This design was run with a modified .lib file in place of the original IHP SG13G2 PDK's. Gate delays, capacitances and power were changed (see the excerpt below), so these are not the results of the original IHP SG13G2. The PDK's .lef, .gds and wire RC files are unchanged.

## src/rtl/branch_pkg.sv

```systemverilog
// Shared definitions for the fetch-stage PC generator: select encoding,
// return-stack operations and a constant-safe ceil(log2) helper.
package branch_pkg;

    localparam int unsigned SEL_SEQ = 0;

    typedef enum logic [1:0] {
        NONE,
        PUSH,
        POP,
        REPLACE
    } ras_op_e;

    function automatic int unsigned clog2(input int unsigned v);
        int unsigned r;
        r = 0;
        while ((32'd1 << r) < v) r++;
        return r;
    endfunction

endpackage

```

## src/rtl/branch_pc_unit_if.sv

```systemverilog
// Fetch-control bundle between the front end and branch_pc_unit.
interface branch_pc_unit_if import branch_pkg::*; #(
    parameter int unsigned ADDR_SIZE   = 32,
    parameter int unsigned NUM_TARGETS = 3,
    parameter int unsigned RAS_DEPTH   = 8
) ();
    localparam int unsigned SEL_W = clog2(NUM_TARGETS + 1);
    localparam int unsigned CNT_W = clog2(RAS_DEPTH + 1);

    logic                             pcStall;
    logic [SEL_W-1:0]                 selWire;
    logic [NUM_TARGETS*ADDR_SIZE-1:0] jumpTargets;
    logic                             isCall;
    logic                             isReturn;
    logic                             redirectValid;
    logic [ADDR_SIZE-1:0]             redirectTarget;
    logic [ADDR_SIZE-1:0]             pc;
    logic [CNT_W-1:0]                 rasCount;
    logic                             rasEmpty;
    logic                             rasFull;
    logic                             rasOverflow;
    logic                             rasUnderflow;

    modport master (
        output pcStall, selWire, jumpTargets, isCall, isReturn,
               redirectValid, redirectTarget,
        input  pc, rasCount, rasEmpty, rasFull, rasOverflow, rasUnderflow
    );

    modport slave (
        input  pcStall, selWire, jumpTargets, isCall, isReturn,
               redirectValid, redirectTarget,
        output pc, rasCount, rasEmpty, rasFull, rasOverflow, rasUnderflow
    );

endinterface

```

## src/rtl/return_addr_stack.sv

```systemverilog
// Circular return-address stack; a push when full overwrites the oldest entry.
module return_addr_stack import branch_pkg::*; #(
    parameter int unsigned ADDR_SIZE = 32,
    parameter int unsigned RAS_DEPTH = 8,
    localparam int unsigned PTR_W    = clog2(RAS_DEPTH),
    localparam int unsigned CNT_W    = clog2(RAS_DEPTH + 1)
) (
    input  logic                 clk,
    input  logic                 reset_n,
    input  ras_op_e              op,
    input  logic [ADDR_SIZE-1:0] push_data,
    output logic [ADDR_SIZE-1:0] top,
    output logic [CNT_W-1:0]     count,
    output logic                 overflow,
    output logic                 underflow
);
    logic [ADDR_SIZE-1:0] mem [RAS_DEPTH];
    logic [PTR_W-1:0]     wptr;
    logic [PTR_W-1:0]     top_ptr;
    logic                 empty;
    logic                 full;

    assign top_ptr = wptr - PTR_W'(1);
    assign empty   = (count == '0);
    assign full    = (count == CNT_W'(RAS_DEPTH));
    assign top     = mem[top_ptr];

    // A replace on an empty stack degenerates into a plain push.
    always_ff @(posedge clk) begin
        case (op)
            PUSH:    mem[wptr] <= push_data;
            REPLACE: begin
                if (empty) mem[wptr] <= push_data;
                else       mem[top_ptr] <= push_data;
            end
            default: ;
        endcase
    end

    always_ff @(posedge clk or negedge reset_n) begin
        if (!reset_n) begin
            wptr      <= '0;
            count     <= '0;
            overflow  <= 1'b0;
            underflow <= 1'b0;
        end else begin
            overflow  <= 1'b0;
            underflow <= 1'b0;
            case (op)
                PUSH: begin
                    wptr <= wptr + PTR_W'(1);
                    if (full) overflow <= 1'b1;
                    else      count <= count + CNT_W'(1);
                end
                POP: begin
                    if (empty) begin
                        underflow <= 1'b1;
                    end else begin
                        wptr  <= top_ptr;
                        count <= count - CNT_W'(1);
                    end
                end
                REPLACE: begin
                    if (empty) begin
                        underflow <= 1'b1;
                        wptr      <= wptr + PTR_W'(1);
                        count     <= CNT_W'(1);
                    end
                end
                default: ;
            endcase
        end
    end

endmodule

```

## src/rtl/branch_pc_unit.sv

```systemverilog
// Fetch-stage next-PC selection: redirect > stall > return > selected source,
// with a return-address stack fed by calls.
module branch_pc_unit import branch_pkg::*; #(
    parameter int unsigned          ADDR_SIZE    = 32,
    parameter int unsigned          NUM_TARGETS  = 3,
    parameter int unsigned          PC_STEP      = 4,
    parameter logic [ADDR_SIZE-1:0] RESET_VECTOR = '0,
    parameter int unsigned          RAS_DEPTH    = 8,
    localparam int unsigned         SEL_W        = clog2(NUM_TARGETS + 1),
    localparam int unsigned         CNT_W        = clog2(RAS_DEPTH + 1)
) (
    input logic             clk,
    input logic             reset_n,
    branch_pc_unit_if.slave bus
);
    logic [ADDR_SIZE-1:0] pc_q;
    logic [ADDR_SIZE-1:0] pc_plus;
    logic [ADDR_SIZE-1:0] sel_pc;
    logic [ADDR_SIZE-1:0] pc_next;
    logic [ADDR_SIZE-1:0] ras_top;
    logic [CNT_W-1:0]     ras_count;
    logic                 ras_empty;
    ras_op_e              op;

    assign pc_plus   = pc_q + ADDR_SIZE'(PC_STEP);
    assign ras_empty = (ras_count == '0);

    // Empty-stack handling of POP/REPLACE lives in the stack itself.
    always_comb begin
        op = NONE;
        if (!bus.redirectValid && !bus.pcStall) begin
            case ({bus.isCall, bus.isReturn})
                2'b10:   op = PUSH;
                2'b01:   op = POP;
                2'b11:   op = REPLACE;
                default: op = NONE;
            endcase
        end
    end

    always_comb begin
        sel_pc = pc_plus;
        for (int unsigned k = SEL_SEQ + 1; k <= NUM_TARGETS; k++) begin
            if (bus.selWire == SEL_W'(k))
                sel_pc = bus.jumpTargets[(k-1)*ADDR_SIZE +: ADDR_SIZE];
        end
    end

    always_comb begin
        pc_next = sel_pc;
        if (bus.redirectValid)                pc_next = bus.redirectTarget;
        else if (bus.pcStall)                 pc_next = pc_q;
        else if (bus.isReturn && !ras_empty)  pc_next = ras_top;
    end

    always_ff @(posedge clk or negedge reset_n) begin
        if (!reset_n) pc_q <= RESET_VECTOR;
        else          pc_q <= pc_next;
    end

    return_addr_stack #(
        .ADDR_SIZE (ADDR_SIZE),
        .RAS_DEPTH (RAS_DEPTH)
    ) u_ras (
        .clk       (clk),
        .reset_n   (reset_n),
        .op        (op),
        .push_data (pc_plus),
        .top       (ras_top),
        .count     (ras_count),
        .overflow  (bus.rasOverflow),
        .underflow (bus.rasUnderflow)
    );

    assign bus.pc       = pc_q;
    assign bus.rasCount = ras_count;
    assign bus.rasEmpty = ras_empty;
    assign bus.rasFull  = (ras_count == CNT_W'(RAS_DEPTH));

endmodule

```

## src/flat_wrapper.sv

```systemverilog
// flat-port wrapper written by rule: the top's interface ports become plain ports
module branch_pc_unit_flat import branch_pkg::*;
#(
    parameter int unsigned          ADDR_SIZE    = 32,
    parameter int unsigned          NUM_TARGETS  = 3,
    parameter int unsigned          PC_STEP      = 4,
    parameter logic [ADDR_SIZE-1:0] RESET_VECTOR = '0,
    parameter int unsigned          RAS_DEPTH    = 8,
    localparam int unsigned         SEL_W        = clog2(NUM_TARGETS + 1),
    localparam int unsigned         CNT_W        = clog2(RAS_DEPTH + 1)
)
  (clk, reset_n, bus_pcStall, bus_selWire, bus_jumpTargets, bus_isCall, bus_isReturn, bus_redirectValid, bus_redirectTarget, bus_pc, bus_rasCount, bus_rasEmpty, bus_rasFull, bus_rasOverflow, bus_rasUnderflow);
  branch_pc_unit_if #(.ADDR_SIZE(ADDR_SIZE), .NUM_TARGETS(NUM_TARGETS), .RAS_DEPTH(RAS_DEPTH)) bus_i ();
  input logic clk;
  input logic reset_n;
  input wire logic [$bits(bus_i.pcStall)-1:0] bus_pcStall;
  input wire logic [$bits(bus_i.selWire)-1:0] bus_selWire;
  input wire logic [$bits(bus_i.jumpTargets)-1:0] bus_jumpTargets;
  input wire logic [$bits(bus_i.isCall)-1:0] bus_isCall;
  input wire logic [$bits(bus_i.isReturn)-1:0] bus_isReturn;
  input wire logic [$bits(bus_i.redirectValid)-1:0] bus_redirectValid;
  input wire logic [$bits(bus_i.redirectTarget)-1:0] bus_redirectTarget;
  output wire logic [$bits(bus_i.pc)-1:0] bus_pc;
  output wire logic [$bits(bus_i.rasCount)-1:0] bus_rasCount;
  output wire logic [$bits(bus_i.rasEmpty)-1:0] bus_rasEmpty;
  output wire logic [$bits(bus_i.rasFull)-1:0] bus_rasFull;
  output wire logic [$bits(bus_i.rasOverflow)-1:0] bus_rasOverflow;
  output wire logic [$bits(bus_i.rasUnderflow)-1:0] bus_rasUnderflow;
  assign bus_i.pcStall = bus_pcStall;
  assign bus_i.selWire = bus_selWire;
  assign bus_i.jumpTargets = bus_jumpTargets;
  assign bus_i.isCall = bus_isCall;
  assign bus_i.isReturn = bus_isReturn;
  assign bus_i.redirectValid = bus_redirectValid;
  assign bus_i.redirectTarget = bus_redirectTarget;
  assign bus_pc = bus_i.pc;
  assign bus_rasCount = bus_i.rasCount;
  assign bus_rasEmpty = bus_i.rasEmpty;
  assign bus_rasFull = bus_i.rasFull;
  assign bus_rasOverflow = bus_i.rasOverflow;
  assign bus_rasUnderflow = bus_i.rasUnderflow;
  branch_pc_unit #(.ADDR_SIZE(ADDR_SIZE), .NUM_TARGETS(NUM_TARGETS), .PC_STEP(PC_STEP), .RESET_VECTOR(RESET_VECTOR), .RAS_DEPTH(RAS_DEPTH)) u_core (.clk(clk), .reset_n(reset_n), .bus(bus_i));
endmodule
```

## config.mk

```make
export PLATFORM = ihp-sg13g2
export DESIGN_NAME = branch_pc_unit_flat
export DESIGN_NICKNAME = d
export VERILOG_FILES = /design/src/rtl/branch_pkg.sv /design/src/rtl/branch_pc_unit_if.sv /design/src/rtl/return_addr_stack.sv /design/src/rtl/branch_pc_unit.sv /design/src/flat_wrapper.sv
export SDC_FILE = /design/constraint.sdc
export NUM_CORES = 1
export LEC_CHECK = 0
export BUFFER_PORTS_ARGS = -buffer_cell sg13g2_buf_2
export CORE_MARGIN = 22
export CORE_UTILIZATION = 55
export DETAILED_ROUTE_END_ITERATION = 7
export LIB_FILES = /design/modified/sg13g2_stdcell_typ_1p20V_25C.lib
export PLACE_DENSITY = 0.73
export SLEW_MARGIN = 20
export SYNTH_ARGS = -nofsm -noshare
export SYNTH_HDL_FRONTEND = slang
export SYNTH_SLANG_ARGS = --single-unit
```

## constraint.sdc

```tcl
create_clock -name clk -period 4.84 [get_ports clk]
set_clock_uncertainty 0.15 [all_clocks]
set_input_delay 0.242 -clock clk [delete_from_list [all_inputs] [get_ports clk]]
set_output_delay 0.242 -clock clk [all_outputs]
set_load 0.01 [all_outputs]
```

## ihp-sg13g2_excerpts/config.mk

```make
# Some lines of ihp-sg13g2/config.mk
# A value set with ?= is a default, which the design's own settings replace.
export DONT_USE_CELLS += \
sg13g2_lgcp_1 \
sg13g2_sighold \
sg13g2_slgcp_1 \
sg13g2_dfrbp_2
export MIN_ROUTING_LAYER    ?= Metal2
export MAX_ROUTING_LAYER    ?= Metal5
```

## ihp-sg13g2_excerpts/tech.lef

```lef
# Some lines of ihp-sg13g2/lef/sg13g2_tech.lef
LAYER Metal1
  TYPE ROUTING ;
  DIRECTION HORIZONTAL ;
  PITCH 0.42 ;
  WIDTH 0.16 ;
END Metal1
LAYER Metal2
  TYPE ROUTING ;
  DIRECTION VERTICAL ;
  PITCH 0.48 ;
  WIDTH 0.20 ;
END Metal2
LAYER Metal3
  TYPE ROUTING ;
  DIRECTION HORIZONTAL ;
  PITCH 0.42 ;
  WIDTH 0.20 ;
END Metal3
LAYER Metal4
  TYPE ROUTING ;
  DIRECTION VERTICAL ;
  PITCH 0.48 ;
  WIDTH 0.20 ;
END Metal4
LAYER Metal5
  TYPE ROUTING ;
  DIRECTION HORIZONTAL ;
  PITCH 0.42 ;
  WIDTH 0.20 ;
END Metal5
# Some lines of ihp-sg13g2/lef/sg13g2_stdcell.lef
SITE CoreSite
  CLASS CORE ;
  SIZE 0.48 BY 3.78 ;
END CoreSite
```

## ihp-sg13g2_excerpts/setRC.tcl

```tcl
# Some lines of ihp-sg13g2/setRC.tcl
# Resistance in kohm and capacitance in pF, per um of wire. Final timing uses extracted values instead.
set_layer_rc -layer Metal2 -resistance 2.53519E-03 -capacitance 1.69121E-04
set_layer_rc -layer Metal3 -resistance 1.54329E-03 -capacitance 1.82832E-04
set_layer_rc -layer Metal4 -resistance 6.31424E-04 -capacitance 1.66454E-04
set_layer_rc -layer Metal5 -resistance 6.84051E-04 -capacitance 8.57431E-05
set_wire_rc -signal -resistance 2.07259E-03 -capacitance 1.73072E-04
set_wire_rc -clock -resistance 2.48603E-03 -capacitance 1.44812E-04
```

## ihp-sg13g2_excerpts/modified/cells.lib

```liberty
/* modified .lib (not the original values) */
/* Excerpt of the modified library that the flow read. Cells: for some kinds of gate, the type with
   the most total area after synthesis of the first run. Some cells of the worst setup path after
   synthesis of the first run are included. Delay tables are given for some arcs of that path, cut
   to the rows and columns near its slews and loads. Where several tables fit an arc's edges, the
   slowest sets its delay; tables that set no delay on this path are left out. The other tables are
   samples, cut to their first index points. Other cells, attributes and tables are omitted. */
/* /design/modified/sg13g2_stdcell_typ_1p20V_25C.lib (modified) */
library (sg13g2_stdcell_typ_1p20V_25C) {
  delay_model : table_lookup;
  capacitive_load_unit (1,pf);
  leakage_power_unit : "1pW";
  time_unit : "1ns";
  voltage_unit : "1V";
  nom_voltage : 1.2;
  power_lut_template (POWER_7x7ds1) {
    variable_1 : input_transition_time;
    variable_2 : total_output_net_capacitance;
  }
  lu_table_template (TIMING_DELAY_7x7ds1) {
    variable_1 : input_net_transition;
    variable_2 : total_output_net_capacitance;
  }
  power_lut_template (passive_POWER_7x1ds1) {
    variable_1 : input_transition_time;
  }
  cell (sg13g2_a21oi_1) {
    area : 9.072;
    cell_leakage_power : 80.1339;
    pin (Y) {
      direction : "output";
      function : "!((A1*A2)+B1)";
      max_capacitance : 0.3;
      timing () {
        related_pin : "A1";
        timing_sense : negative_unate;
        timing_type : combinational;
        cell_rise (TIMING_DELAY_7x7ds1) {
          index_1 ("0.0186, 0.0966");
          index_2 ("0.001, 0.0234, 0.039");
          values ( \
            "0.0713035, 0.271629, 0.408479", \
            "0.110425, 0.320966, 0.458461" \
          );
        }
      }
    }
    pin (A1) {
      direction : "input";
      capacitance : 0.00253169;
    }
    pin (A2) {
      direction : "input";
      capacitance : 0.00256157;
    }
    pin (B1) {
      direction : "input";
      capacitance : 0.00241776;
    }
  }
  cell (sg13g2_and4_1) {
    area : 14.5152;
    cell_leakage_power : 98.7408;
    pin (X) {
      direction : "output";
      function : "(A*B*C*D)";
      max_capacitance : 0.3;
      timing () {
        related_pin : "D";
        timing_sense : positive_unate;
        timing_type : combinational;
        cell_rise (TIMING_DELAY_7x7ds1) {
          index_1 ("0.0186, 0.0966");
          index_2 ("0.001, 0.0234");
          values ( \
            "0.191347, 0.304846", \
            "0.229638, 0.343662" \
          );
        }
      }
    }
    pin (A) {
      direction : "input";
      capacitance : 0.00177733;
    }
    pin (B) {
      direction : "input";
      capacitance : 0.00187184;
    }
    pin (C) {
      direction : "input";
      capacitance : 0.00186839;
    }
    pin (D) {
      direction : "input";
      capacitance : 0.00187436;
    }
  }
  cell (sg13g2_buf_16) {
    area : 45.36;
    pin (X) {
      direction : "output";
      function : "A";
      max_capacitance : 4.8;
      timing () {
        related_pin : "A";
        timing_sense : positive_unate;
        timing_type : combinational;
        cell_rise (TIMING_DELAY_7x7ds1) {
          index_1 ("0.0186, 0.0966");
          index_2 ("0.001, 0.3744");
          values ( \
            "0.0940289, 0.218303", \
            "0.157265, 0.283544" \
          );
        }
      }
    }
    pin (A) {
      direction : "input";
      capacitance : 0.0138104;
    }
  }
  cell (sg13g2_buf_2) {
    area : 9.072;
    cell_leakage_power : 183.36;
    pin (X) {
      direction : "output";
      function : "A";
      max_capacitance : 0.6;
    }
    pin (A) {
      direction : "input";
      capacitance : 0.0021216;
    }
  }
  cell (sg13g2_buf_4) {
    area : 14.5152;
    pin (X) {
      direction : "output";
      function : "A";
      max_capacitance : 1.2;
      timing () {
        related_pin : "A";
        timing_sense : positive_unate;
        timing_type : combinational;
        cell_fall (TIMING_DELAY_7x7ds1) {
          index_1 ("0.0186, 0.0966, 0.174");
          index_2 ("0.001, 0.0936");
          values ( \
            "0.104907, 0.212765", \
            "0.16774, 0.277292", \
            "0.209202, 0.322259" \
          );
        }
      }
    }
    pin (A) {
      direction : "input";
      capacitance : 0.00299874;
    }
  }
  cell (sg13g2_dfrbpq_1) {
    area : 48.9888;
    cell_leakage_power : 566.673;
    pin (Q) {
      direction : "output";
      function : "IQ";
      max_capacitance : 0.3;
      timing () {
        related_pin : "CLK";
        timing_sense : non_unate;
        timing_type : rising_edge;
        cell_rise (TIMING_DELAY_7x7ds1) {
          index_1 ("0.0186, 0.0966");
          index_2 ("0.001, 0.0234");
          values ( \
            "0.303245, 0.429819", \
            "0.376133, 0.503822" \
          );
        }
      }
    }
    pin (CLK) {
      direction : "input";
      capacitance : 0.00224344;
      internal_power () {
        rise_power (passive_POWER_7x1ds1) {
          index_1 ("0.0186, 0.0966, 0.174");
          values ( \
            "0.0135876, 0.0131124, 0.0131449" \
          );
        }
      }
    }
    pin (D) {
      direction : "input";
      capacitance : 0.00114989;
    }
    pin (RESET_B) {
      direction : "input";
      capacitance : 0.00412019;
    }
    ff (IQ,IQN) {
      clear : "RESET_B'";
      clocked_on : "CLK";
      next_state : "D";
    }
  }
  cell (sg13g2_inv_1) {
    area : 5.4432;
    cell_leakage_power : 58.593;
    pin (Y) {
      direction : "output";
      function : "!(A)";
      max_capacitance : 0.3;
      timing () {
        related_pin : "A";
        timing_sense : negative_unate;
        timing_type : combinational;
        cell_rise (TIMING_DELAY_7x7ds1) {
          index_1 ("0.0186, 0.0966");
          index_2 ("0.001, 0.0234, 0.039");
          values ( \
            "0.0370165, 0.152814, 0.230647", \
            "0.0717001, 0.229282, 0.310216" \
          );
        }
      }
    }
    pin (A) {
      direction : "input";
      capacitance : 0.00298215;
    }
  }
  cell (sg13g2_mux4_1) {
    area : 38.1024;
    cell_leakage_power : 283.635;
    pin (X) {
      direction : "output";
      function : "(A0*(!S0*!S1))+(A1*(S0*!S1))+(A2*(!S0*S1))+(A3*(S0*S1))";
      max_capacitance : 0.3;
      timing () {
        related_pin : "A0";
        timing_sense : positive_unate;
        timing_type : combinational;
        cell_rise (TIMING_DELAY_7x7ds1) {
          index_1 ("0.0186, 0.0966");
          index_2 ("0.001, 0.0234, 0.039");
          values ( \
            "0.214489, 0.338793, 0.408942", \
            "0.265896, 0.39041, 0.460585" \
          );
        }
      }
      internal_power () {
        related_pin : "S1";
        rise_power (POWER_7x7ds1) {
          index_1 ("0.0186, 0.0966, 0.174");
          index_2 ("0.001, 0.0234, 0.039");
          values ( \
            "0.00795702, 0.00827717, 0.00832607", \
            "0.00827096, 0.00865873, 0.00868419", \
            "0.00856195, 0.00885523, 0.00893227" \
          );
        }
      }
    }
    pin (A0) {
      direction : "input";
      capacitance : 0.0026711;
    }
    pin (A1) {
      direction : "input";
      capacitance : 0.00264935;
    }
    pin (A2) {
      direction : "input";
      capacitance : 0.00266981;
    }
    pin (A3) {
      direction : "input";
      capacitance : 0.0027291;
    }
    pin (S0) {
      direction : "input";
      capacitance : 0.00791883;
    }
    pin (S1) {
      direction : "input";
      capacitance : 0.00481733;
    }
  }
  cell (sg13g2_nand2_1) {
    area : 7.2576;
    cell_leakage_power : 91.8075;
    pin (Y) {
      direction : "output";
      function : "!(A*B)";
      max_capacitance : 0.3;
    }
    pin (A) {
      direction : "input";
      capacitance : 0.00305909;
    }
    pin (B) {
      direction : "input";
      capacitance : 0.00315681;
    }
  }
  cell (sg13g2_nand4_1) {
    area : 10.8864;
    pin (Y) {
      direction : "output";
      function : "!(A*B*C*D)";
      max_capacitance : 0.3;
      timing () {
        related_pin : "C";
        timing_sense : negative_unate;
        timing_type : combinational;
        cell_fall (TIMING_DELAY_7x7ds1) {
          index_1 ("0.0186, 0.0966");
          index_2 ("0.001, 0.0234, 0.039");
          values ( \
            "0.131455, 0.426809, 0.630171", \
            "0.174034, 0.476589, 0.680643" \
          );
        }
      }
    }
    pin (A) {
      direction : "input";
      capacitance : 0.00304329;
    }
    pin (B) {
      direction : "input";
      capacitance : 0.00319096;
    }
    pin (C) {
      direction : "input";
      capacitance : 0.00321081;
    }
    pin (D) {
      direction : "input";
      capacitance : 0.0031793;
    }
  }
  cell (sg13g2_nor2_1) {
    area : 7.2576;
    cell_leakage_power : 93.7036;
    pin (Y) {
      direction : "output";
      function : "!(A+B)";
      max_capacitance : 0.3;
      timing () {
        related_pin : "A";
        timing_sense : negative_unate;
        timing_type : combinational;
        cell_rise (TIMING_DELAY_7x7ds1) {
          index_1 ("0.0186, 0.0966");
          index_2 ("0.001, 0.0234, 0.039");
          values ( \
            "0.0520154, 0.214417, 0.325743", \
            "0.0813571, 0.25301, 0.36471" \
          );
        }
      }
    }
    pin (A) {
      direction : "input";
      capacitance : 0.00276702;
    }
    pin (B) {
      direction : "input";
      capacitance : 0.00265634;
    }
  }
  cell (sg13g2_o21ai_1) {
    area : 9.072;
    cell_leakage_power : 79.7832;
    pin (Y) {
      direction : "output";
      function : "!((A1+A2)*B1)";
      max_capacitance : 0.3;
      timing () {
        related_pin : "A1";
        timing_sense : negative_unate;
        timing_type : combinational;
        cell_rise (TIMING_DELAY_7x7ds1) {
          index_1 ("0.0186, 0.0966, 0.174");
          index_2 ("0.001, 0.0234");
          values ( \
            "0.106946, 0.357803", \
            "0.152557, 0.409651", \
            "0.182214, 0.454024" \
          );
        }
      }
      internal_power () {
        related_pin : "B1";
        rise_power (POWER_7x7ds1) {
          index_1 ("0.0186, 0.0966, 0.174");
          index_2 ("0.001, 0.0234, 0.039");
          values ( \
            "0.00274456, 0.00357685, 0.00356449", \
            "0.00249601, 0.00319434, 0.0032575", \
            "0.00273631, 0.00295991, 0.00318089" \
          );
        }
      }
    }
    pin (A1) {
      direction : "input";
      capacitance : 0.00252866;
    }
    pin (A2) {
      direction : "input";
      capacitance : 0.00250545;
    }
    pin (B1) {
      direction : "input";
      capacitance : 0.00240722;
    }
  }
  cell (sg13g2_or2_1) {
    area : 9.072;
    cell_leakage_power : 108.001;
    pin (X) {
      direction : "output";
      function : "(A+B)";
      max_capacitance : 0.3;
      timing () {
        related_pin : "A";
        timing_sense : positive_unate;
        timing_type : combinational;
        cell_rise (TIMING_DELAY_7x7ds1) {
          index_1 ("0.0186, 0.0966, 0.174");
          index_2 ("0.001, 0.0234");
          values ( \
            "0.103151, 0.223884", \
            "0.171161, 0.292851", \
            "0.21502, 0.338301" \
          );
        }
      }
    }
    pin (A) {
      direction : "input";
      capacitance : 0.00274031;
    }
    pin (B) {
      direction : "input";
      capacitance : 0.0025498;
    }
  }
  cell (sg13g2_tiehi) {
    area : 7.2576;
    cell_leakage_power : 33.6783;
    pin (L_HI) {
      direction : "output";
      function : "1";
    }
  }
  cell (sg13g2_xnor2_1) {
    area : 14.5152;
    cell_leakage_power : 116.86;
    pin (Y) {
      direction : "output";
      function : "!(A^B)";
      max_capacitance : 0.3;
      timing () {
        related_pin : "B";
        timing_sense : positive_unate;
        timing_type : combinational;
        when : "A";
        cell_fall (TIMING_DELAY_7x7ds1) {
          index_1 ("0.0966, 0.174, 0.3294");
          index_2 ("0.001, 0.0234");
          values ( \
            "0.168412, 0.320146", \
            "0.202092, 0.3557", \
            "0.250379, 0.408263" \
          );
        }
      }
    }
    pin (A) {
      direction : "input";
      capacitance : 0.00421634;
    }
    pin (B) {
      direction : "input";
      capacitance : 0.00381623;
    }
  }
}
```

The following results are with the modified .lib, not the original.
# After elaboration in Yosys (flattened, before gate mapping)
# Memory sizes are Yosys's and may differ from the RTL's.
# Index checks and enable logic that the tools add are counted.
# totals
regBits,41
mem_count,1
ramBits,256
wordCells,67
input_bits,136
out_inout_bits,40
# op_classes
bitwise,1
n_reduce_logical,11
addsub,5
n_eq_ne,14
muxes,30
# memory_table
name,words,word_bits,read_ports,rd_ports_with_merged_regs,write_ports,line_no,rtl
u_core.u_ras.mem,8,32,1,0,1,return_addr_stack.sv:17,logic [ADDR_SIZE-1:0] mem [RAS_DEPTH];
# op_table
operator,count
32-bit 2-to-1 mux,8
"32-bit by 3-bit adder with 32-bit output, second input constant",1
32-bit OR reduction,1
"2-bit equality test, second input constant",6
1-bit 2-to-1 mux,12
4-bit 2-to-1 mux,3
4-bit one-hot mux with 3 select lines,1
3-bit 2-to-1 mux,3
3-bit one-hot mux with 3 select lines,1
"2-bit by 1-bit equality test with 1-bit output, second input constant",3
2-bit one-hot mux with 3 select lines,1
"4-bit by 1-bit adder with 4-bit output, second input constant",1
"4-bit equality test, second input constant",1
4-bit zero test,1
"2-bit by 1-bit != test with 1-bit output, second input constant",2
"2-bit != test, second input constant",2
4-bit AND reduction,1
"4-bit by 1-bit subtractor with 4-bit output, second input constant",1
"3-bit by 1-bit adder with 3-bit output, second input constant",1
1-bit zero test,3
3-bit AND reduction,1
3-bit nonzero test,1
"3-bit by 1-bit subtractor with 3-bit output, second input constant",1
1-bit logical AND,2
other kinds (3),3

# Depth between registers and ports, before layout
# Gate-level depths: netlist of the first run.
# depth
depth_word,8
ltp_mapped,10
mapped_depth_nobuf,6

# Modules after synthesis
# A second synthesis of the first run with hierarchy kept.
# unflattened
cells_unflattened,1330
area_unflattened_um2,29988.7
# modules_own_cells
mod,cells_each,area_per_inst_um2,instances,seq_area_each_um2
return_addr_stack,789,23206.1,1,12982.0
branch_pc_unit,541,6782.7,1,1567.6

# Least setup slack after synthesis of the first run
# No wires, ideal clock.
# synth_path
path_type,reg2reg
startpoint,register u_core.pc_q[3] (netlist: u_core.bus.pc[3])
endpoint,memory u_core.u_ras.mem[3][27]
setup_ps,271
stages_incl_launch_ff,11
arrival_time_ps,2238
t_required_ps,4419
synth_period_minus_slack_ps,2659
path_slack_ps,2181
path_buffers,5
path_cell_list,dfrbpq_1 -> buf_8 -> and4_1 -> buf_8 -> and4_1 -> buf_8 -> buf_16 -> nand4_1 -> xnor2_1 -> buf_4 -> o21ai_1
# synth_between
elab_chain_len,3
# synth_lines
element,line_no,rtl
from (decl),branch_pc_unit.sv:16,logic [ADDR_SIZE-1:0] pc_q;
from (signal assigned),branch_pc_unit.sv:58,else pc_q <= pc_next;
32-bit by 3-bit adder with 32-bit output (*),branch_pc_unit.sv:25,assign pc_plus = pc_q + ADDR_SIZE'(PC_STEP);
32-bit 2-to-1 mux (no source line),n/a,
32-bit 2-to-1 mux (no source line) (*),n/a,
to (decl),return_addr_stack.sv:17,
# Mark *: on every way between the ends. The rest lies on a longest branch, timed or not.

# Worst setup path in the final report of the first run
# layout_path
startpoint,register u_core.u_ras.count[2]
endpoint,register u_core.pc_q[24] (netlist: u_core.bus.pc[24])
# layout_between
elab_chain_len,6
# layout_lines
element,line_no,rtl
from (decl),return_addr_stack.sv:13,"output logic [CNT_W-1:0] count,"
from (signal assigned),return_addr_stack.sv:53,else count <= count + CNT_W'(1);
from (signal assigned),return_addr_stack.sv:60,count <= count - CNT_W'(1);
4-bit zero test,branch_pc_unit.sv:26,assign ras_empty = (ras_count == '0);
1-bit zero test,branch_pc_unit.sv:53,else if (bus.isReturn && !ras_empty) pc_next = ras_top;
1-bit logical AND,branch_pc_unit.sv:53,
32-bit 2-to-1 mux,branch_pc_unit.sv:53,
32-bit 2-to-1 mux,branch_pc_unit.sv:52,else if (bus.pcStall) pc_next = pc_q;
32-bit 2-to-1 mux,branch_pc_unit.sv:51,if (bus.redirectValid) pc_next = bus.redirectTarget;
# No other way between the ends. The select of a mux whose other input is x is not followed.
# A chain may end at the register's enable or synchronous reset.

# Use of the excerpt's cells after synthesis of the first run
# synth_cells_by_type
cell,count,total_area_um2
dfrbpq_1,297,14549.7
mux4_1,71,2705.3
o21ai_1,168,1524.1
a21oi_1,164,1487.8
nand2_1,168,1219.3
nor2_1,156,1132.2
buf_2,69,626.0
buf_4,40,580.6
xnor2_1,23,333.8
inv_1,47,255.8
nand4_1,18,196.0
and4_1,7,101.6
or2_1,6,54.4
buf_16,1,45.4
tiehi,1,7.3
other types (20),339,4267.9
all cells,1575,29087.1

# Cell delays on the worst setup path before layout of the first run
# No wires, ideal clock.
# synth_launch
path_type,reg2reg
launch_clock_arrival_ns,0.0000
# synth_arcs
cell,arc,edges,input_transition_ns,fanout,load_pF,cell_delay_ns
dfrbpq_1,CLK to Q,rise to rise,0.0000,2,0.0170,0.3764
buf_8,A to X,rise to rise,0.1528,7,0.0216,0.2014
and4_1,D to X,rise to rise,0.0515,1,0.0070,0.2382
buf_8,A to X,rise to rise,0.0756,9,0.0280,0.1582
and4_1,A to X,rise to rise,0.0503,1,0.0070,0.2034
buf_8,A to X,rise to rise,0.0748,3,0.0212,0.1530
buf_16,A to X,rise to rise,0.0448,10,0.0272,0.1241
nand4_1,C to Y,rise to fall,0.0370,2,0.0086,0.2423
xnor2_1,B to Y,fall to fall,0.2265,1,0.0029,0.2314
buf_4,A to X,fall to fall,0.0842,8,0.0199,0.1801
o21ai_1,A1 to Y,fall to rise,0.0541,1,0.0011,0.1293
# synth_path_end
arrival_time_ns,2.2379
t_required_ns,4.4191
path_slack_ns,2.1812

The following results are with the modified .lib, not the original.
==> reports/summary.md, run 1 <==
The number of I/O pins is 176. Max-cap violations in this run came to 0. The H-tree depth came out at 3.

Synthesis inferred 297 register bits. The logs give 0 ns for the total negative slack and 245 MHz for the maximum clock frequency. For the finished layout, the period the worst path requires is 4.07 ns. End point of the most critical hold path: u_core.bus.pc[23]$_DFFE_PN0P_.

The die outline height was 274 um; the largest net degree at the start of global routing was 9. In this run the worst path has a maximum fanout of 7. The cell with the most instances after synthesis was sg13g2_dfrbpq_1.

The repair_antennas step left the layout with diodes totalling 0. For this design the ratio of total power to cell area is 327 nW/um2. Setup violations remaining at the end of the flow were counted as 0.

For the sequential fraction of the synthesis area, the log shows 50.0%. The slew at the pin with the worst max-slew slack came out at 0.827 ns. In the detailed route, the total length drawn on Metal3 is 31,900 um. The run gives 1880 um as the wire length on Metal4. TritonCTS built the clock tree. After synthesis, the mean cell area works out to 18.5 um2. The tree is rooted in a sg13g2_buf_8.

The flow inserted 0 tap cells. The CTS clock-pin slew for the worst setup and hold paths works out to 0.05 ns. The mapped netlist covers 29,100 um2. Setup repair after global routing left no endpoint under its margin. The flow ran to the end, and the final reports show no timing, DRC or antenna violations.

The part of the cycle the worst path needs came out at 84.2%. The logs give 3 for the worst-case clock buffer depth and 75,100 um2 for the area of the die. The final routed DRC violation total was 0.

The initial standard-cell utilization of the core was 55.9%. The worst register-to-register path ends at u_core.bus.pc[24]$_DFFE_PN0P_. The critical path start-end classification was reg -> reg. The min-delay analysis places its worst path in the category in -> reg.

The final layout contains 2,219 nets. The detail route stage leaves a number of antenna-violating nets equal to 0. The count of buffers from port buffering came out at 175. From synthesis to final layout, the design area changed by 18.0%.

Average wire per cell in the routed design: 31.4 um. For the warning count from the yosys run, the log shows 1. In the synthesized netlist, the cells that appear most often are 297 x sg13g2_dfrbpq_1, 168 x sg13g2_nand2_1, 168 x sg13g2_o21ai_1. For the initial antenna violation count, the log shows 0.

Final core utilization: 66.0%. The pre-antenna-repair detailed-routing pass consisted of 4 iterations. By area the synthesized netlist is led by sg13g2_dfrbpq_1 50%, sg13g2_mux4_1 9.3%, sg13g2_o21ai_1 5.2%. The tools report the count of routing violations after the opening detailed-route iteration as 669.

Cell count after synthesis: 1,575. Cell taking the most area after synthesis: sg13g2_dfrbpq_1. STA classifies the critical path endpoint as a flop. The share of the synthesized area in the top cell type is 50.0%, and the ratio of routed vias to standard cells is 6.28. The total overflow left after global routing is 0.

TritonCTS created 47 clock buffers. Data on the critical path is required at its endpoint by 5.01 ns. The uppermost layer routed is Metal5. In this run the critical register-to-register path is launched from u_core.u_ras.count[2]$_DFFE_PN0P_.

Flip-flop cell with the highest count after synthesis: sg13g2_dfrbpq_1. Counting distinct cell types in the post-synthesis netlist gives 35. The logs give 0.77 ns for the internal reg-to-reg setup slack and 13.1k for the overall via count from detail_route.

For the global-route wire length before repair, the log shows 97,800 um. The tools report the worst supply voltage drop on vdd as 0.00636 V. Measured along the x axis, the die boundary spans 274 um. The later pin in the worst-skew pair is clocked with a latency of 0.56 ns. For this run, the total global-route usage over all layers was measured as 11.1%. Floorplan row count: 60. Via count of the first global-routing pass: 13.3k.

The area of the placeable core was 52,000 um2. The launch instance of the worst min-delay path is bus_jumpTargets[55]. The worst register-to-register path has a depth of 7.

The leakage power summed over all cells was 0.937 uW; the share of post-route cells with drive strength above 1 was 11.2%. The detailed router put a total of 31,600 um of wire on Metal2. Data arrives at the worst endpoint at 4.24 ns. The headroom to the max-slew limit is 67.0%, and the worst hold path cell count is 4. The max-fanout violation count is 0, and the global placement routability congestion is 0.616. The clock net in this run drives a total of 297 sinks. The tools report the total wire length as 65,400 um. The tools report the post-CTS setup buffer count as 0. The tools report the number of hold violations in the final report as 0. Kind of launch point of the worst setup path: a flop. The logs give 51,000 um for the HPWL after detailed placement and 0 for the number of pins exceeding their max-slew limit in the final report.
[layout by cell type, fill, tap and decap left out, types with 25 or more instances in the layout]
cell type        instances
sg13g2_a21oi_1         164
sg13g2_a22oi_1          37
sg13g2_buf_1           185
sg13g2_buf_16           41
sg13g2_buf_2           178
sg13g2_dfrbpq_1        297
sg13g2_inv_1            47
sg13g2_mux2_1           76
sg13g2_mux4_1           71
sg13g2_nand2_1         168
sg13g2_nand3_1          25
sg13g2_nor2_1          156
sg13g2_o21ai_1         168
sg13g2_tiehi           256
[worst max path at each step]
stage                                            startpoint  slack (ns)  cells after the start                           endpoint
after floorplan                u_core.bus.pc[3]$_DFFE_PN0P_        2.18                     10  u_core.u_ras.mem[3][27]$_DFFE_PP_
after global placement    u_core.u_ras.count[2]$_DFFE_PN0P_        1.18                      7   u_core.u_ras.mem[5][2]$_DFFE_PP_
after detailed placement  u_core.u_ras.count[2]$_DFFE_PN0P_        1.15                      8   u_core.u_ras.mem[7][7]$_DFFE_PP_
after CTS                 u_core.u_ras.count[2]$_DFFE_PN0P_        0.91                      7      u_core.bus.pc[24]$_DFFE_PN0P_
after global routing      u_core.u_ras.count[2]$_DFFE_PN0P_        0.61                      7      u_core.bus.pc[24]$_DFFE_PN0P_
final                     u_core.u_ras.count[2]$_DFFE_PN0P_        0.77                      7      u_core.bus.pc[24]$_DFFE_PN0P_
[cells by family after synthesis]
logic type,Yosys count,share of synthesized area (%)
simple gates,463,12.9
compound gates,406,13.5
flops,297,50.0
buf+inv,228,7.81
mux,147,14.0
xor+xnor,33,1.65
other cells,1,0.0250
[stage by stage]
step	instances	hold slack [ns]	worst slack [ns]	instance area, um2	total power [uW]
floorplan	1830	0.271	2.18	30900	8150
global placement	2012	0.376	1.18	31900	8790
detailed placement	2012	0.381	1.15	31900	8900
CTS	2084	0.00365	0.910	34300	11200
global route	2085	0.0186	0.608	34300	11600
finish	2085	0.0415	0.767	34300	11200
[power breakdown]
part           switching [uW]  internal, uW
logic                    1210          1450
clock network             632          1680
registers                 413          5820
total                    2260          8950
[registers in the layout, summed over array words and instances (netlist names)]
register / count
u_core.bus.pc: 32
u_core.u_ras.count: 4
u_core.u_ras.wptr: 3
u_core.u_ras.overflow: 1
u_core.u_ras.underflow: 1
u_core.u_ras.mem: 256
[layer usage]
metal / up-vias / global-route usage [%]
Metal1: 6598 / -
Metal3: 329 / 19.3
Metal5: - / 0
Metal2: 6173 / 25.6
Metal4: 4 / 0.0969
[area by class of cell]
| type | instances | area, um2 |
|---|---|---|
| multi-input combinational | 1049 | 12300 |
| timing repair buffer | 384 | 3310 |
| clock buffer | 51 | 2080 |
| sequential | 297 | 14500 |
| inverter | 48 | 267 |
| fill | 2440 | 17700 |
| tie | 256 | 1860 |
[worst max-delay path, cell delays in order, from the launching register on]
cell and delay, ns:
sg13g2_dfrbpq_1 0.49, sg13g2_or4_1 0.43, sg13g2_buf_1 0.30, sg13g2_buf_1 0.40, sg13g2_nand3b_1 0.78, sg13g2_o21ai_1 0.37
sg13g2_a22oi_1 0.20, sg13g2_dlygate4sd3_1 0.71
[repair_timing]
item | in CTS | in global routing
setup endpoints to repair | 0 | 0
hold buffers | 21 | 1
hold endpoints to repair | 20 | 1
resized for setup | 0 | 0
No activity file was read; power rests on OpenSTA's default activity.
==> inputs of run 2 (changes only) <==
--- a/config.mk
+++ b/config.mk
@@ -7,10 +7,10 @@
 export LEC_CHECK = 0
 export BUFFER_PORTS_ARGS = -buffer_cell sg13g2_buf_2
 export CORE_MARGIN = 22
-export CORE_UTILIZATION = 55
+export CORE_UTILIZATION = 54
 export DETAILED_ROUTE_END_ITERATION = 7
 export LIB_FILES = /design/modified/sg13g2_stdcell_typ_1p20V_25C.lib
-export PLACE_DENSITY = 0.73
+export PLACE_DENSITY = 0.75
 export SLEW_MARGIN = 20
 export SYNTH_ARGS = -nofsm -noshare
 export SYNTH_HDL_FRONTEND = slang
==> constraint.sdc (replaced) <==
create_clock -name clk -period 3.61 [get_ports clk]
set_clock_uncertainty 0.15 [all_clocks]
set_input_delay 0.1805 -clock clk [delete_from_list [all_inputs] [get_ports clk]]
set_output_delay 0.1805 -clock clk [all_outputs]
set_load 0.01 [all_outputs]
The following results are with the modified .lib, not the original.
==> run 2 against run 1 <==
Against the previous run:
- die area is 1.6% higher
- fmax is 16% higher
- combinational power is 36% higher
- sequential cell count stayed put
- worst setup slack worse by 0.66 ns
- highest routed layer unchanged
- largest power group unchanged
- register-to-register slack worse by 0.66 ns
- non-clock buffer count is 36 higher
==> reports/summary.md, run 2 (same netlist as run 1, synthesis figures left out) <==
The tools report the final routed DRC violation total as 0 (unchanged). Number of I/O pins: 176 (unchanged). The worst-case clock buffer depth came out at 3 (unchanged). The HPWL after detailed placement was 51,400 um (+0.81%).

The biggest fanout along the worst timing path was 7 (unchanged). STA classifies the critical path startpoint as a flop. The worst register-to-register path ends at u_core.bus.pc[19]$_DFFE_PN0P_. Number of pins exceeding their max-slew limit in the final report: 0 (unchanged). The slew at the pin with the worst max-slew slack is 0.768 ns (-0.0596 ns).

The logs give 0 (unchanged) for the post-CTS setup buffer count and 9 (unchanged) for the largest net degree at the start of global routing. For the well-tap cell count, the log shows 0 (unchanged). The area of the die came out at 76,200 um2 (+1.6%). Critical path start-end classification: reg -> reg. For the total of endpoints with negative setup slack in the final report, the log shows 0 (unchanged). The run gives 53,500 um2 (+2.7%) as the area of the placeable core. The tools report the overall via count from detail_route as 13.5k (+3.4%). CTS placed an instance of sg13g2_buf_8 at the clock tree root.

The horizontal die dimension was 276 um (+0.77%). The critical path ends at u_core.bus.pc[19]$_DFFE_PN0P_. For the wire length on Metal4, the log shows 2850 um (+51%).

The run gives 65.0% (-0.97 points) as the final core utilization. The average wire per cell in the routed design is 30.9 um (-1.4%), and the CTS clock-pin slew for the worst setup and hold paths is 0.05 ns (about the same). Register bank with the most flops: u_core.u_ras.mem. The footprint of the multi-input gates is 12,300 um2 (unchanged), and the path length in cells of the critical path is 7 (unchanged). Number of inserted diodes: 0 (unchanged). The H-tree depth is 3 (unchanged), and the count of buffers from port buffering is 175 (unchanged). Grouping stages by cell kind, the critical path spends the most delay in buffers and inverters. The signal on the critical path passes through buf_2 -> mux4_1 -> mux2_1 -> a221oi_1 -> nand2b_1 -> o21ai_1 -> dlygate4sd3_1.

The growth of design area from synthesis to finish was 19.4%; the overall power was 15,100 uW (+34%). Number of flip-flops in the largest register: 256 (unchanged). Global-route congestion overflow total: 0 (unchanged).

On the critical path, the stage with the largest delay is an instance of sg13g2_dlygate4sd3_1. The wire length the detailed router placed on Metal2 is 31,100 um (-1.6%), and the path depth of the worst reg2reg path is 7 (unchanged). The maximum clock frequency was 285 MHz (+16%); the number of hold violations in the final report was 0 (unchanged).

The tightest min-delay check is of the in -> async type. The tools report the headroom to the max-slew limit as 69.4% (+2.4 points). Leaving out fill and tap cells, the most frequent cell in the layout is sg13g2_dfrbpq_1. The run gives 0.0110 V (+73%) as the worst supply voltage drop on vdd. The number of buffers created by CTS was 47 (unchanged); the final critical delay including setup and external delays was 3.50 ns (-0.570 ns). The delay of the slowest cell on the worst path works out to 0.67 ns (-0.11 ns). STA classifies the critical path endpoint as a flop. The floorplan row count is 61 (+1.7%).

The global routing usage summed across all routing layers came out at 11.0% (-0.085 points). The iteration count of the initial detailed-routing pass is 5 (+1), and the max-cap violation count is 0 (unchanged). The arrival time of data at the critical path endpoint was 3.67 ns (-0.57 ns). The critical path starts at u_core.u_ras.wptr[1]$_DFFE_PN0P_. The via count of the first global-routing pass came out at 13.6k (+2.3%). In the layout the commonest cells are 297 x sg13g2_dfrbpq_1, 256 x sg13g2_tiehi, 201 x sg13g2_buf_2, 185 x sg13g2_buf_1. Leakage power summed over all cells: 0.988 uW (+5.5%).

Count of routing violations after the opening detailed-route iteration: 894 (+34%). For the count of clock tree sinks, the log shows 297 (unchanged). The power density over the cells is 434 nW/um2 (+33%).

The count of fill cells added during filler insertion is 2,487 (+1.9%), and the number of nets with antenna violations after detailed routing is 0 (unchanged). The tools report the startpoint of the most critical register-to-register path as u_core.u_ras.wptr[1]$_DFFE_PN0P_. The logs give 0.629 (+2.1%) for the global placement routability congestion and 31,500 um (-1.2%) for the routed length on Metal3.

The die outline height is 276 um (+0.77%), and the share of post-route cells with drive strength above 1 is 12.1% (+0.94 points). The initial antenna violation count is 0 (unchanged). The run gives 0.55 ns (about the same) as the clock latency of the later-clocked register in the worst-skew pair.

TritonCTS built the clock tree. The sequential standard cell area is 14,500 um2 (unchanged), and the max-fanout violation count is 0 (unchanged). The logs give 98,300 um (+0.48%) for the global-route wire length before repair and 32,100 um2 (+0.65%) for the post-place instance area.

For the final-stage net count, the log shows 2,255 (+1.6%). Total wire length: 65,600 um (+0.29%). The uppermost layer routed was Metal5. The run finished with clean final reports. Initial standard-cell utilization of the core: 54.4% (-1.5 points).

The part of the cycle the worst path needs is 97.0% (+13 points). The data required time at the worst endpoint was 3.78 ns (-1.23 ns); the ratio of routed vias to standard cells was 6.39 (+1.6%). The number of buffer and inverter instances along the worst setup path is 2 (-1), and the finished layout cell area is 34,700 um2 (+1.2%). The internal reg-to-reg setup slack was 0.11 ns (-0.66 ns).
[run 2: final cells by class]
cell class              instances  share of cell area (%)
clock buffers                  51                    5.99
tie cells                     256                    5.35
inverters                      48                   0.768
repair buffers                420                    10.7
flip-flops and latches        297                    41.9
multi-input cells            1049                    35.3
[run 2: timing repair]
item	in CTS	in global routing
endpoints found under the hold margin	27	0
gates resized for setup	0	6
hold buffers	34	0
setup endpoints to repair	0	7
[run 2: power by group]
group | total [uW] | internal (uW) | switching [uW]
combinational | 3630 | 1980 | 1660
sequential | 8340 | 7800 | 531
clock | 3090 | 2250 | 840
[run 2: through the flow]
stage               setup WS, ns  hold slack, ns  cells  TNS (ns)
global placement           0.325           0.334   2036         0
detailed placement         0.259           0.343   2036         0
CTS                       0.0612         0.00225   2121         0
floorplan                  0.951           0.210   1830         0
global route            -0.00479         0.00349   2121  -0.00479
finish                     0.107          0.0257   2121         0
[run 2: worst min-delay path by stage]
stage,to,slack (ns),startpoint
5_1_grt,u_core.bus.pc[12]$_DFFE_PN0P_,0.003,bus_redirectTarget[12]
6_report,u_core.u_ras.wptr[2]$_DFFE_PN0P_,0.03,reset_n
3_3_place_gp,u_core.bus.pc[29]$_DFFE_PN0P_,0.33,bus_redirectTarget[29]
4_1_cts,u_core.bus.pc[20]$_DFFE_PN0P_,0.002,bus_redirectTarget[20]
3_5_place_dp,u_core.bus.pc[29]$_DFFE_PN0P_,0.34,bus_redirectTarget[29]
2_1_floorplan,u_core.bus.pc[15]$_DFFE_PN0P_,0.21,bus_redirectTarget[15]
[run 2: layer usage]
layer,GRT usage [%],vias up
Metal5,0,-
Metal4,0.176,20
Metal3,18.9,469
Metal2,25.7,6386
Metal1,-,6668
==> inputs of run 3 (changes only) <==
--- a/config.mk
+++ b/config.mk
@@ -5,12 +5,13 @@
 export SDC_FILE = /design/constraint.sdc
 export NUM_CORES = 1
 export LEC_CHECK = 0
+export ABC_AREA = 1
 export BUFFER_PORTS_ARGS = -buffer_cell sg13g2_buf_2
 export CORE_MARGIN = 22
-export CORE_UTILIZATION = 54
+export CORE_UTILIZATION = 53
 export DETAILED_ROUTE_END_ITERATION = 7
 export LIB_FILES = /design/modified/sg13g2_stdcell_typ_1p20V_25C.lib
-export PLACE_DENSITY = 0.75
+export PLACE_DENSITY = 0.74
 export SLEW_MARGIN = 20
 export SYNTH_ARGS = -nofsm -noshare
 export SYNTH_HDL_FRONTEND = slang
The following results are with the modified .lib, not the original.
==> run 3 against run 2 <==
Against the previous run:
- the run now ends with setup timing unresolved
- fmax fell by 17%
- non-clock buffer count rose by 62
- clock-buffer cell count did not move
- wire length rose by 7.9%
- register-to-register slack got worse by 0.72 ns
- synthesized area fell by 4.6%
- sequential power fell by 1%
- hold slack got worse by 0.0029 ns
- cell area rose by 1.8%
- cell count rose by 8.0%
- highest routed layer unchanged
==> reports/summary.md, run 3 <==
The flow ran to the end, but the final reports show violations. The final reports fail on setup timing. The well-tap cell count came out at 0 (unchanged).

The logs give 14.2k (+4.9%) for the via count of the first global-routing pass and 92 (+92) for the total of endpoints with negative setup slack in the final report. The average wire per cell in the routed design came out at 30.9 um (about the same). The power density over the cells came out at 427 nW/um2 (-1.5%). The average instance area after synthesis works out to 16.9 um2 (-8.5%). The number of buffers created by CTS was 47 (unchanged). The number of inserted diodes was 0 (unchanged). The share of post-route cells with drive strength above 1 is 18.2% (+6.1 points). The total net switching power came out at 3390 uW (+12%). The max-fanout violation count is 0 (unchanged), and the die outline height is 273 um (-1.2%).

Delay of the slowest cell on the worst path: 0.42 ns (-0.25 ns). The count of clock tree sinks is 297 (unchanged). Worst hold-check path type: in -> reg. After synthesis, the most frequently instantiated cells are 297 x sg13g2_dfrbpq_1, 231 x sg13g2_nor2_1, 200 x sg13g2_inv_1. The run gives 54,800 um (+6.6%) as the HPWL after detailed placement. The kind of launch point of the worst setup path was a flop.

Uppermost layer routed: Metal5. TritonCTS built the clock tree. The run gives 33 (-5.7%) as the distinct cell type count of the synthesized netlist. The slew at the pin with the worst max-slew slack was 0.643 ns (-0.125 ns). The count of buffers from port buffering is 175 (unchanged), and the final routed DRC violation total is 0 (unchanged). The critical path goes through nand2_2 -> nor4_2 -> nand2_2 -> nor4_2 -> nand2_2 -> nor4_2 -> nand2_2 -> nor4_2 -> nand3_1 -> nor4_2 -> buf_2 -> a21oi_2 -> nor2_2 -> nand2_2 -> a21oi_2 -> nor3_2 -> nor2_2 -> nor2_2 -> inv_2. The final critical delay including setup and external delays was 4.22 ns (+0.716 ns). The tools report the final core utilization as 68.2% (+3.2 points). The count of routing violations after the opening detailed-route iteration is 992 (+11%). The part of the cycle the worst path needs works out to 117% (+20 points). The clock latency of the later-clocked register in the worst-skew pair is 0.56 ns (about the same), and the post-place instance area is 31,900 um2 (-0.46%).

The maximum clock frequency is 237 MHz (-17%). The internal power is 11,700 uW (-2.7%). The biggest area contributor in the post-synthesis netlist is sg13g2_dfrbpq_1.

The share of power burned in combinational logic was 24.9% (+0.8 points). The critical path start-end classification is reg -> reg. The biggest fanout along the worst timing path is 3 (-4).

Leaving out fill and tap cells, the most frequent cell in the layout is sg13g2_dfrbpq_1. The fraction of power spent switching nets came out at 22.4% (+2.3 points). The number of flip-flops in the largest register is 256 (unchanged). The tools report the number of pins exceeding their max-slew limit in the final report as 0 (unchanged). The tools report the cell count after synthesis as 1,642 (+4.3%). Counting flops per register, the top entry is u_core.u_ras.mem.

Total wire length: 70,800 um (+7.9%). The ratio of routed vias to standard cells came out at 6.24 (-2.3%). The horizontal die dimension was 273 um (-1.2%); the sequential fraction of the synthesis area was 52.4% (+2.4 points). The run gives 20.6% (about the same) as the share of total power in the clock network. The global placement routability congestion is 0.643 (+2.3%), and the data required time at the worst endpoint is 3.80 ns (+0.02 ns).

The global routing usage summed across all routing layers was 12.2% (+1.2 points). Smallest setup slack after layout: -0.610 ns (-0.716 ns). The CTS clock-pin slew for the worst setup and hold paths came out at 0.05 ns (about the same). By area the synthesized netlist is led by sg13g2_dfrbpq_1 52%, sg13g2_mux2_1 9.9%, sg13g2_a21oi_1 6.2%. In the post-synthesis netlist, the cell with the most instances is sg13g2_dfrbpq_1.

The share of the synthesized area in the top cell type works out to 52.4% (+2.4 points). The worst-path cell with the longest stage delay is sg13g2_nand3_1. For the warning count from the yosys run, the log shows 1 (unchanged). The H-tree depth is 3 (unchanged).

Setup repair after global routing could not meet its margin everywhere. For the initial standard-cell utilization of the core, the log shows 53.5% (-0.87 points). The max-cap violation count is 0 (unchanged), and the floorplan row count is 60 (-1.6%).

The number of nets with antenna violations after detailed routing is 0 (unchanged). The run gives 29,700 um (-5.8%) as the routed length on Metal3. The logs give 0 (unchanged) for the global-route congestion overflow total and 54.5% (-0.8 points) for the part of the power in registers. Leaving out fill and tap cells, the most frequent cells in the layout are 291 x sg13g2_dfrbpq_1, 256 x sg13g2_tiehi, 229 x sg13g2_buf_2, 206 x sg13g2_nor2_1, 206 x sg13g2_buf_1.

The leakage power summed over all cells was 0.918 uW (-7.1%). The number of buffer and inverter instances along the worst setup path is 2 (unchanged), and the headroom to the max-slew limit is 74.4% (+5.0 points). The summed instance area of the synthesized netlist is 27,700 um2 (-4.6%).

The tools report the count of fill cells added during filler insertion as 2,376 (-4.5%). The worst supply voltage drop on vdd is 0.00770 V (-30%), and the growth of design area from synthesis to finish is 27.4%. For the number of hold violations in the final report, the log shows 0 (unchanged). The area of the die was 74,400 um2 (-2.4%); the global-route wire length before repair was 105,000 um (+6.3%).

STA classifies the critical path endpoint as a flop. The logs give 3 (unchanged) for the worst-case clock buffer depth and 51,800 um2 (-3.1%) for the area of the placeable core. The run gives 4.41 ns (+0.74 ns) as the arrival time of data at the critical path endpoint.

The number of I/O pins is 176 (unchanged), and the finished layout cell area is 35,400 um2 (+1.8%). The iteration count of the initial detailed-routing pass was 5 (unchanged). The run gives 36,100 um (+16%) as the wire length the detailed router placed on Metal2.

The most used flip-flop cell after synthesis is sg13g2_dfrbpq_1. The top cell family by delay on the critical path is simple AND/OR/NAND/NOR gates. The synthesized flop and latch total was 297 (unchanged). The run gives 14.3k (+5.5%) as the overall via count from detail_route.

The tree is rooted in a sg13g2_buf_8. The logs give 4820 um (+69%) for the wire length on Metal4 and 9 (unchanged) for the largest net degree at the start of global routing. The run gives 0 (unchanged) as the initial antenna violation count.

The final-stage net count was 2,425 (+7.5%).
==> run 3: cell count changes after synthesis, moves of 20 or more <==
cell             before  now
sg13g2_o21ai_1      168   46
sg13g2_buf_4         40    8
sg13g2_buf_2         69   12
sg13g2_a221oi_1      23   67
sg13g2_inv_1         47  200
sg13g2_buf_1         55  114
sg13g2_mux4_1        71    0
sg13g2_nor2_1       156  231
sg13g2_nand3_1       25    5
sg13g2_a21oi_1      164  190
sg13g2_mux2_1        76  151
sg13g2_a22oi_1       37  126
sg13g2_nand2_1      168   46
==> run 3: power groups by stage <==
| stage | clock, uW | sequential [uW] | combinational [uW] |
|---|---|---|---|
| after floorplan | 0 | 8130 | 2230 |
| after detailed placement | 0 | 8280 | 3480 |
| final | 3120 | 8220 | 3760 |
| after CTS | 3120 | 8210 | 3590 |
| after global placement | 0 | 8240 | 3390 |
| after global routing | 3230 | 8310 | 4130 |
==> run 3: final cells by class <==
cell class | instances | area [um2] | share of cell area (%)
repair buffers | 482 | 4450 | 12.6
inverters | 203 | 1120 | 3.16
clock buffers | 51 | 2080 | 5.89
tie cells | 256 | 1860 | 5.26
flip-flops and latches | 297 | 14600 | 41.2
multi-input cells | 1002 | 11300 | 31.9
==> run 3: metrics by stage <==
| step | hold WS [ns] | instances | total power (uW) | setup WS, ns | TNS, ns |
|---|---|---|---|---|---|
| 6_report | 0.0228 | 2291 | 15100 | -0.610 | -31.31 |
| 5_1_grt | 0.00746 | 2291 | 15700 | -0.751 | -48.94 |
| 4_1_cts | 0.00160 | 2283 | 14900 | -0.243 | -7.53 |
| 3_5_place_dp | 0.379 | 2184 | 11800 | -0.291 | -21.60 |
| 3_3_place_gp | 0.374 | 2184 | 11600 | -0.0538 | -0.703 |
| 2_1_floorplan | 0.219 | 1897 | 10400 | -0.174 | -0.852 |
==> run 3: routing by layer <==
metal / GRT usage (%) / vias up
Metal1: - / 6880
Metal3: 18.8 / 666
Metal4: 0.869 / 19
Metal2: 30.6 / 6722
Metal5: 0 / -
==> run 3: timing repair <==
| item | 4_1_cts | 5_1_grt |
|---|---|---|
| setup endpoints to repair | 110 | 210 |
| setup buffers | 22 | 17 |
| pin swaps | 14 | 30 |
| hold endpoints to repair | 31 | 0 |
| hold buffers | 27 | 0 |
| resized for setup | 37 | 105 |
==> run 3: final timing paths <==
kind	startpoint	endpoint	slack, ns	cells after the start
setup reg to reg	u_core.bus.pc[3]$_DFFE_PN0P_	u_core.bus.pc[28]$_DFFE_PN0P_	-0.61	19
hold / removal	bus_redirectTarget[24]	u_core.bus.pc[24]$_DFFE_PN0P_	0.02	5
hold reg to reg	u_core.u_ras.mem[0][0]$_DFFE_PP_	u_core.u_ras.mem[0][0]$_DFFE_PP_	0.41	2
max in group asynchronous	reset_n	u_core.bus.pc[15]$_DFFE_PN0P_	1.74	4
min in group asynchronous	reset_n	u_core.u_ras.count[3]$_DFFE_PN0P_	0.48	2
setup / recovery	u_core.bus.pc[3]$_DFFE_PN0P_	u_core.bus.pc[28]$_DFFE_PN0P_	-0.61	19
==> run 3: cell families after synthesis <==
family / count (synthesis) / share of synthesized area [%]
muxes: 151 / 9.88
buffers and inverters: 342 / 8.19
DFF: 297 / 52.4
and+or+nand+nor: 384 / 11.4
other: 1 / 0.0262
xor gates and xnor gates: 24 / 1.26
AOI/OAI and AO/OA: 443 / 16.8
==> run 3: worst min-delay path, delay by kind of cell <==
family | cells | cell delay, ns
simple gates | 1 | 0.09
buf+inv | 2 | 0.16
compound gates | 2 | 0.22
